### src/rtl/rx_disp_pkg.sv
// Shared constants for the UART receive-and-display block.
// Segment patterns are active-low {g,f,e,d,c,b,a}.
package rx_disp_pkg;

  localparam int unsigned BAUD_9600   = 9600;
  localparam int unsigned BAUD_19200  = 19200;
  localparam int unsigned BAUD_57600  = 57600;
  localparam int unsigned BAUD_115200 = 115200;

  localparam logic [7:0] BYTE_CLEAR = 8'h1B;
  localparam logic [6:0] SEG_BLANK  = 7'h7F;

  localparam logic [6:0] SEG_HEX [16] = '{
    7'h40, 7'h79, 7'h24, 7'h30, 7'h19, 7'h12, 7'h02, 7'h78,
    7'h00, 7'h10, 7'h08, 7'h03, 7'h46, 7'h21, 7'h06, 7'h0E
  };

  typedef enum logic [1:0] {S_IDLE, S_START, S_DATA, S_STOP} rx_state_e;

  function automatic int unsigned baud_div(int unsigned clk_hz, logic [1:0] sel);
    int unsigned baud;
    case (sel)
      2'b00:   baud = BAUD_9600;
      2'b01:   baud = BAUD_19200;
      2'b10:   baud = BAUD_57600;
      default: baud = BAUD_115200;
    endcase
    return clk_hz / baud;
  endfunction

  // One shift-add-3 iteration: BCD digits in [19:8], binary shifting out of [7:0].
  function automatic logic [19:0] dd_step(logic [19:0] w);
    logic [19:0] a;
    a = w;
    for (int i = 0; i < 3; i++)
      if (a[8+4*i +: 4] >= 4'd5) a[8+4*i +: 4] = a[8+4*i +: 4] + 4'd3;
    return a << 1;
  endfunction

endpackage

### src/rtl/rx_disp_gen_uart_rx_core.sv
// 8N1 UART receiver: two-flop synchroniser, baud down-counter and frame FSM.
// state   | meaning
// S_IDLE  | line idle, baud divisor tracks choose, waiting for falling edge
// S_START | half-bit wait, then confirm start bit is still low
// S_DATA  | sample 8 data bits LSB first, one bit period apart
// S_STOP  | sample stop bit, pulse valid or frame error
module uart_rx_core
  import rx_disp_pkg::*;
#(
  parameter int unsigned CLK_HZ = 50_000_000
) (
  input  logic       clk_i,
  input  logic       rst_i,
  input  logic       rx_i,
  input  logic [1:0] choose_i,
  output logic [7:0] byte_o,
  output logic       valid_o,
  output logic       frame_err_o
);

  localparam int unsigned CW = $clog2(CLK_HZ / BAUD_9600 + 1);

  rx_state_e     state_q, state_d;
  logic          rx_meta_q, rx_sync_q, rx_prev_q;
  logic [CW-1:0] div_q, div_d, cnt_q, cnt_d, div_sel;
  logic [2:0]    bit_q, bit_d;
  logic [7:0]    shift_q, shift_d;
  logic          valid_q, valid_d, ferr_q, ferr_d;

  assign div_sel     = CW'(baud_div(CLK_HZ, choose_i));
  assign byte_o      = shift_q;
  assign valid_o     = valid_q;
  assign frame_err_o = ferr_q;

  always_ff @(posedge clk_i) begin
    if (rst_i) begin
      rx_meta_q <= 1'b1;
      rx_sync_q <= 1'b1;
      rx_prev_q <= 1'b1;
      state_q   <= S_IDLE;
      div_q     <= '0;
      cnt_q     <= '0;
      bit_q     <= '0;
      shift_q   <= '0;
      valid_q   <= 1'b0;
      ferr_q    <= 1'b0;
    end else begin
      rx_meta_q <= rx_i;
      rx_sync_q <= rx_meta_q;
      rx_prev_q <= rx_sync_q;
      state_q   <= state_d;
      div_q     <= div_d;
      cnt_q     <= cnt_d;
      bit_q     <= bit_d;
      shift_q   <= shift_d;
      valid_q   <= valid_d;
      ferr_q    <= ferr_d;
    end
  end

  always_comb begin
    state_d = state_q;
    div_d   = div_q;
    cnt_d   = cnt_q;
    bit_d   = bit_q;
    shift_d = shift_q;
    valid_d = 1'b0;
    ferr_d  = 1'b0;
    if (state_q != S_IDLE && cnt_q != '0) cnt_d = cnt_q - 1'b1;
    case (state_q)
      S_IDLE: begin
        // divisor frozen from here on, so a mid-frame choose change is ignored
        div_d = div_sel;
        if (rx_prev_q && !rx_sync_q) begin
          state_d = S_START;
          cnt_d   = (div_sel >> 1) - 1'b1;
        end
      end
      S_START: begin
        if (cnt_q == '0) begin
          if (rx_sync_q) begin
            state_d = S_IDLE;
          end else begin
            state_d = S_DATA;
            cnt_d   = div_q - 1'b1;
            bit_d   = '0;
          end
        end
      end
      S_DATA: begin
        if (cnt_q == '0) begin
          shift_d = {rx_sync_q, shift_q[7:1]};
          bit_d   = bit_q + 1'b1;
          cnt_d   = div_q - 1'b1;
          if (bit_q == 3'd7) state_d = S_STOP;
        end
      end
      S_STOP: begin
        if (cnt_q == '0) begin
          state_d = S_IDLE;
          if (rx_sync_q) valid_d = 1'b1;
          else           ferr_d  = 1'b1;
        end
      end
      default: state_d = S_IDLE;
    endcase
  end

endmodule

### src/rtl/rx_disp_gen.sv
// UART byte receiver driving a multiplexed 7-segment display, either as a
// hex history of recent bytes or as the last byte in decimal.
module rx_disp_gen
  import rx_disp_pkg::*;
#(
  parameter int unsigned CLK_HZ     = 50_000_000,
  parameter int unsigned NUM_DIGITS = 6,
  parameter int unsigned SCAN_DIV   = 50_000
) (
  input  logic                  clk,
  input  logic                  rst,
  input  logic                  rx_in,
  input  logic [1:0]            choose,
  input  logic                  mode,
  output logic [7:0]            seg,
  output logic [NUM_DIGITS-1:0] scan,
  output logic                  rx_valid,
  output logic                  frame_err
);

  localparam int unsigned HW = 4 * NUM_DIGITS;
  localparam int unsigned DW = $clog2(NUM_DIGITS);
  localparam int unsigned SW = $clog2(SCAN_DIV + 1);

  logic [7:0]            rx_byte;
  logic                  rx_vld, rx_ferr;
  logic [HW-1:0]         hist_q, hist_d;
  logic [7:0]            last_q, last_d;
  logic                  err_q, err_d;
  logic [19:0]           work_q, work_d;
  logic [3:0]            conv_q, conv_d;
  logic [11:0]           bcd_q, bcd_d;
  logic [SW-1:0]         tick_q, tick_d;
  logic [DW-1:0]         dig_q, dig_d;
  logic [7:0]            seg_q, seg_d;
  logic [NUM_DIGITS-1:0] scan_q, scan_d;
  logic [3:0]            nib;
  logic [6:0]            pat;

  uart_rx_core #(.CLK_HZ(CLK_HZ)) u_rx (
    .clk_i       (clk),
    .rst_i       (rst),
    .rx_i        (rx_in),
    .choose_i    (choose),
    .byte_o      (rx_byte),
    .valid_o     (rx_vld),
    .frame_err_o (rx_ferr)
  );

  assign rx_valid  = rx_vld;
  assign frame_err = rx_ferr;
  assign seg       = seg_q;
  assign scan      = scan_q;

  always_ff @(posedge clk) begin
    if (rst) begin
      hist_q <= '0;
      last_q <= '0;
      err_q  <= 1'b0;
      work_q <= '0;
      conv_q <= '0;
      bcd_q  <= '0;
      tick_q <= SW'(SCAN_DIV - 1);
      dig_q  <= '0;
      seg_q  <= 8'hFF;
      scan_q <= '1;
    end else begin
      hist_q <= hist_d;
      last_q <= last_d;
      err_q  <= err_d;
      work_q <= work_d;
      conv_q <= conv_d;
      bcd_q  <= bcd_d;
      tick_q <= tick_d;
      dig_q  <= dig_d;
      seg_q  <= seg_d;
      scan_q <= scan_d;
    end
  end

  always_comb begin
    nib = 4'(hist_q >> {dig_q, 2'b00});
    pat = SEG_BLANK;
    if (!mode)                                      pat = SEG_HEX[nib];
    else if (dig_q == DW'(0))                       pat = SEG_HEX[bcd_q[3:0]];
    else if (dig_q == DW'(1) && bcd_q[11:4] != '0)  pat = SEG_HEX[bcd_q[7:4]];
    else if (dig_q == DW'(2) && bcd_q[11:8] != '0)  pat = SEG_HEX[bcd_q[11:8]];
  end

  always_comb begin
    hist_d = hist_q;
    last_d = last_q;
    err_d  = err_q;
    work_d = work_q;
    conv_d = conv_q;
    bcd_d  = bcd_q;
    tick_d = tick_q - 1'b1;
    dig_d  = dig_q;
    seg_d  = seg_q;
    scan_d = scan_q;

    if (rx_ferr) err_d = 1'b1;
    if (rx_vld) begin
      err_d = 1'b0;
      if (rx_byte == BYTE_CLEAR) begin
        hist_d = '0;
        last_d = '0;
      end else begin
        hist_d = {hist_q[HW-9:0], rx_byte};
        last_d = rx_byte;
      end
      work_d = {12'd0, last_d};
      conv_d = 4'd8;
    end else if (conv_q != '0) begin
      // bcd_q keeps the previous value until the final iteration lands
      work_d = dd_step(work_q);
      conv_d = conv_q - 1'b1;
      if (conv_q == 4'd1) bcd_d = work_d[19:8];
    end

    if (tick_q == '0) begin
      tick_d = SW'(SCAN_DIV - 1);
      dig_d  = (dig_q == DW'(NUM_DIGITS - 1)) ? '0 : dig_q + 1'b1;
      scan_d = ~(NUM_DIGITS'(1) << dig_q);
      seg_d  = {~(err_q && dig_q == '0), pat};
    end
  end

endmodule

### config.mk
export PLATFORM = asap7
export DESIGN_NAME = rx_disp_gen
export DESIGN_NICKNAME = d
export VERILOG_FILES = /design/src/rtl/rx_disp_pkg.sv /design/src/rtl/rx_disp_gen_uart_rx_core.sv /design/src/rtl/rx_disp_gen.sv
export SDC_FILE = /design/constraint.sdc
export NUM_CORES = 1
export LEC_CHECK = 0
export BUFFER_PORTS_ARGS = -buffer_cell BUFx2_ASAP7_75t_R
export CAP_MARGIN = 25
export CORE_MARGIN = 1.2
export CORE_UTILIZATION = 65
export CORNER = WC
export CTS_CLUSTER_SIZE = 8
export DETAILED_ROUTE_END_ITERATION = 10
export PLACE_DENSITY = 0.88
export SYNTH_ARGS = -nofsm -noshare
export SYNTH_HDL_FRONTEND = slang
export SYNTH_HIERARCHICAL = 1
export SYNTH_MINIMUM_KEEP_SIZE = 0
export SYNTH_SLANG_ARGS = --single-unit
### constraint.sdc
# times in ps, capacitances in fF
create_clock -name clk -period 710 [get_ports clk]
set_input_delay 35.5 -clock clk [delete_from_list [all_inputs] [get_ports clk]]
set_output_delay 35.5 -clock clk [all_outputs]
set_load 2 [all_outputs]
== Word-level counts from Yosys, hierarchy flattened ==
Memories as Yosys holds them, arrays and structs flattened.
Index checks and enable logic that the tools add are counted.

* Output and inout bits: 16
* Memories: 4
* Logic and storage cells: 138
* Bits in registers: 138
* Bits of input ports: 6
* ROM bits: 448

{| class="wikitable"
|+ Memory list
! memory !! depth !! width !! rd ports !! clocked after Yosys merged registers in !! wr ports !! line !! text
|-
| (name not given) || 16 || 7 || 1 || 0 || 0 || rx_disp_gen.sv:87 || <nowiki>else if (dig_q == DW'(2) && bcd_q[11:8] != '0) pat = SEG_HEX[bcd_q[11:8]];</nowiki>
|-
| (name not given) || 16 || 7 || 1 || 0 || 0 || rx_disp_gen.sv:86 || <nowiki>else if (dig_q == DW'(1) && bcd_q[11:4] != '0) pat = SEG_HEX[bcd_q[7:4]];</nowiki>
|-
| (name not given) || 16 || 7 || 1 || 0 || 0 || rx_disp_gen.sv:85 || <nowiki>else if (dig_q == DW'(0)) pat = SEG_HEX[bcd_q[3:0]];</nowiki>
|-
| (name not given) || 16 || 7 || 1 || 0 || 0 || rx_disp_gen.sv:84 || <nowiki>if (!mode) pat = SEG_HEX[nib];</nowiki>
|}

* Mux-type cells: 42
* Reductions and logical operators: 25
* Equal/unequal tests: 17
* Magnitude comparators: 7
* Divide/modulo/power cells: 1
* Bitwise gates (word level): 9
* Shifts and indexed selects: 2
* $add $sub $neg: 10

{| class="wikitable"
|+ Operator list
! operator !! count
|-
| $mux 7 || 12
|-
| $mux 13 || 5
|-
| $pmux 17 s3 || 1
|-
| $pmux 13 s3 || 1
|-
| $div 26x32->32 const A || 1
|-
| $sub 13x1->13 const B || 2
|-
| $mux 24 || 1
|-
| $mux 8 || 3
|-
| $shr 24x5->4 || 1
|-
| $ge 5x5->1 const B || 4
|-
| $not 4->5 || 4
|-
| $logic_not 16->1 || 1
|-
| $mux 4 || 4
|-
| $sub 16x1->16 const B || 1
|-
| $mux 3 || 5
|-
| $logic_not 13->1 || 1
|-
| $reduce_bool 13->1 || 1
|-
| $sub 12x1->13 const B || 1
|-
| $ge 4x3->1 const B || 3
|-
| $mux 2 || 6
|-
| $ne 2x1->1 const B || 5
|-
| $add 4x2->4 const B || 2
|-
| $eq 8x5->1 const B || 1
|-
| $pmux 2 s4 || 1
|-
| 28 further kinds || 46
|}

== Depth between registers and ports, before layout ==
* Depth in word-level cells: 8
* Depth in mapped cells: 9
* Gate-level depth less buffers: 7

== Cells and area by module ==
Netlist, hierarchy kept.

{| class="wikitable"
|+ Modules (own cells, without submodules)
! module !! times used !! seq. area each (µm²) !! cells each !! area an instance (µm²)
|-
| rx_disp_gen || 1 || 27.410 || 648 || 80.657
|-
| uart_rx_core || 1 || 11.664 || 257 || 33.869
|}

== Least setup slack after synthesis ==
OpenSTA, ideal clock, no wires.

* Kind: reg2reg
* From: register dig_q[2]
* To: register seg_q[5] (netlist: seg[5])
* Stages on the path, launching flop included: 8
* Clock period less this slack: 454.3 ps
* Required time: 701.4 ps
* Setup time: 8.6 ps
* Data arrival time: 445.7 ps
* Path buffers: 1
* Setup slack: 255.7 ps
* Path through: DFFHQNx1 -> AND2x2 -> OA211x2 -> AO221x1 -> BUFx6f -> OA211x2 -> OR5x1 -> AND2x2

* Longest elaborated chain between the ends: 6
* Elaborated cells on any way between the ends: 14
* Classes of those cells: 2 x eq/ne; 1 x shift; 6 x mux; 1 x bitwise; 3 x reduce/logical; 1 x memory

{| class="wikitable"
|+ RTL lines
! item !! line !! text
|-
| start, declared || rx_disp_gen.sv:34 || <nowiki>logic [DW-1:0] dig_q, dig_d;</nowiki>
|-
| start signal, assigned || rx_disp_gen.sv:75 || <nowiki>dig_q <= dig_d;</nowiki>
|-
| $shr 24x5->4 / $eq 3x2->1 (equally long branches) || rx_disp_gen.sv:82, rx_disp_gen.sv:87 ||
|-
| $not 4->5 (implied by the code) / $logic_and 1x1->1 (equally long branches) || rx_disp_gen.sv:84, rx_disp_gen.sv:87 ||
|-
| $mem_v2 16x7 / $mux 7 (equally long branches) || - ||
|-
| $mux 7 (on tied branches) || rx_disp_gen.sv:84, rx_disp_gen.sv:86 ||
|-
| $mux 7 (on tied branches) || rx_disp_gen.sv:84, rx_disp_gen.sv:85 ||
|-
| $mux 7 * || rx_disp_gen.sv:84 ||
|-
| end signal, assigned || rx_disp_gen.sv:76 || <nowiki>seg_q <= seg_d;</nowiki>
|-
| end, declared || rx_disp_gen.sv:35 || <nowiki>logic [7:0] seg_q, seg_d;</nowiki>
|}

Mark *: on every way between the ends. The rest lies on a longest branch, timed or not. The select of a mux whose other input is x is not followed.
A chain may end at the register's enable or synchronous reset.

== Worst setup path in the final report ==
* From: register dig_q[0]
* To: register seg_q[5] (netlist: seg[5])

The elaborated chain is that of the path after synthesis.

==> metrics.md <==
| Metric | Value |
|---|---|
| Synthesized netlist cell count | `905` |
| GRT overflow | `0` |
| Crit Path Max Fanout | `14` |
| Synth async-reset ratio | `0%` |
| Period Utilization, post-route | `78.7%` |
| Tot GR Track Use | `9.84%` |
| Leak | `1530 nW` |
| Area of the multi-input gates | `63.7 µm²` |
| Post-DP HPWL | `1400 µm` |
| Final Max Tran Viols | `0` |
| Mapped Area | `115 µm²` |
| Ant. Diodes | `0` |
| CTS tree | `built` |
| Vias | `7828` |
| Nets | `871` |
| Storage cell area | `39.1 µm²` |
| RSZ-0062 raised after global routing | `no` |
| Run status | `completed` |
| Synth Warn # | `33` |
| Die X | `15.7 µm` |
| Synth top area cells | `DFFHQNx1, OA211x2, AO21x1` |
| H-tree levels | `4` |
| Share of the synthesized area in the top cell type | `34.1%` |
| Worst-Margin Slew | `249 ps` |
| Post-CTS setup buffer count | `0` |
| Number of instances in the placed design | `934` |
| Num CTS Buffers | `17` |
| Peak supply drop | `2620 µV` |
| Share of cells above drive strength 1 | `30.7%` |
| Worst skew pair latency | `126 ps` |
| Worst endpoint required time | `825 ps` |
| Starting Density | `66.8%` |
| Area Growth Syn to Fin | `2.72%` |
| Via-to-Cell Ratio | `8.05` |
| Die footprint | `246 µm²` |
| M2 Use GR | `23.7%` |
| Remaining DRCs | `0` |
| Final Hold Fails | `0` |
| Final setup viols | `0` |
| Max-cap viol count | `0` |
| Layout Skew | `11.6 ps` |
| Critical Path End Type | `register` |
| Startpoint Class | `register` |
| Boundary Pins | `22` |
| Site Rows | `48` |
| PwrDens | `6640 nW/µm²` |
| M4 Use GR | `2.78%` |
| Most frequent cells in the layout | `DFFHQNx1, INVx1, AO21x1, NAND2x1, OA211x2` |
| Crit path DAT | `674 ps` |
| Clock transition at the registers of the reported paths | `23 ps` |
| #FFs+latches synth | `134` |
| Non-filler cells, final | `973` |
| Initial drt markers | `308` |
| Fill cells | `822` |
| Fin Hold WS | `13.9 ps` |
| Hold Crit Class | `in -> reg` |
| Post-synth cell types | `48` |
| Root Buffer | `BUFx4` |
| Wire per inst | `2.02 µm` |
| Fmax | `1790 MHz` |
| Pin count of the biggest net entering global routing | `25` |
| Drt total wl | `1970 µm` |
| Main synth FF type | `DFFHQNx1` |
| Number of I/O port buffers | `21` |
| Core area | `171 µm²` |
| Clock sinks | `134` |
| Setup_tns | `0 ps` |
| Routability cong. | `0.589` |
| Die Ht | `15.7 µm` |
| Max-slew headroom | `22.1%` |
| Register area share after synthesis | `34.1%` |
| Tot Pwr | `782 µW` |
| ANT nets after route | `0` |
| Min Tclk post-route | `559 ps` |
| Most common cell after layout, fill and taps aside | `DFFHQNx1` |
| Area leader, netlist | `DFFHQNx1` |
| M3 GRT Util | `19.2%` |
| DRT Pass-1 Iters | `6` |
| Max Buffers Root-to-Sink | `2` |
| Syn_area_per_cell | `0.127 µm²` |
| Vias in the first global route | `6884` |
| GRT Max-Usage Layer | `M2` |
| Net count after synthesis | `911` |
| Setup CP Type | `reg -> reg` |
| First-pass GRT wire length | `3250 µm` |
## per-stage QoR
| stage | setup WS (ps) | util [%] | instance area [µm²] |
|---|---|---|---|
| floorplan | 256 | - | 115 |
| CTS | 159 | 68.6 | 118 |
| global route | 145 | 68.6 | 118 |
| detailed placement | 166 | 64.9 | 111 |
| global placement | 180 | 64.9 | 111 |
| finish | 151 | 68.6 | 118 |
## critical path, stage by stage (launching register included)
cell and delay (ps):
DFFHQNx1 139, INVx1 80, AND2x4 56, AOI221x1 76, OA211x2 93, OR5x1 71
AND2x2 34
## synth_stat cells (all sizes together), types with 6 or more instances
cell,instances
OA21,40
AND5,7
INV,87
XOR2,6
AO32,16
OR3,27
AND2,50
BUF,93
AO22,8
OR4,12
AO21,67
AOI21,20
OAI21,19
NAND2,60
OAI22,12
AO221,14
OR2,14
XNOR2,20
OA211,52
AND3,50
NOR2,44
DFFHQN,134
AND4,20
## flip-flops by register name, indices dropped and copies added (netlist names), 3 cells and up
signal,cells
tick_q,16
work_q,20
u_rx/bit_q,3
scan,6
u_rx/cnt_q,13
u_rx/div_q,9
dig_q,3
conv_q,4
seg,8
bcd_q,12
u_rx/byte_o,8
hist_q,24
## final timing paths
kind / start / to / slack [ps] / depth (start not counted)
worst max-delay path: dig_q[0] / seg[5] / 151 / 6
worst min register to register: u_rx/rx_meta_q / u_rx/rx_sync_q / 61 / 1
worst max register to register: dig_q[0] / seg[5] / 151 / 6
worst min-delay path: choose[0] / u_rx/div_q[1] / 14 / 4
## power breakdown
part | switching [mW] | internal (mW)
clock network | 0.0707 | 0.118
registers | 0.0436 | 0.231
logic | 0.159 | 0.159
## layer usage
| metal | vias up | part of all wire [%] | wire length [µm] |
|---|---|---|---|
| M5 | 0 | 2.0 | 40 |
| M1 | 3082 | - | - |
| M2 | 4193 | 39 | 760 |
| M3 | 511 | 49 | 969 |
| M4 | 42 | 10 | 197 |
| M7 | - | 0 | 0 |
| M6 | 0 | 0 | 0 |
## layout make-up
class | instances | share of cell area (%)
multi-input cells | 591 | 54.2
flip-flops and latches | 134 | 33.2
clock buffers | 24 | 4.20
inverters | 87 | 3.23
well taps | 96 | 2.38
repair buffers | 34 | 2.12
clock inverters | 7 | 0.694
## repair_timing
item / CTS / global route
hold buffers: 8 / 0
resized for setup: 0 / 0
hold endpoints to repair: 11 / 0
## cell families (layout without fill, tap and decap cells)
| group | Yosys count | after routing | share of synthesized area [%] |
|---|---|---|---|
| compound gates | 273 | 273 | 27.9 |
| fa+ha+maj | 1 | 1 | 0.115 |
| buf+inv | 180 | 152 | 10.2 |
| simple gates | 291 | 291 | 24.0 |
| flops | 134 | 134 | 34.1 |
| xor+xnor | 26 | 26 | 3.65 |
(Power assumes the default switching activity.)
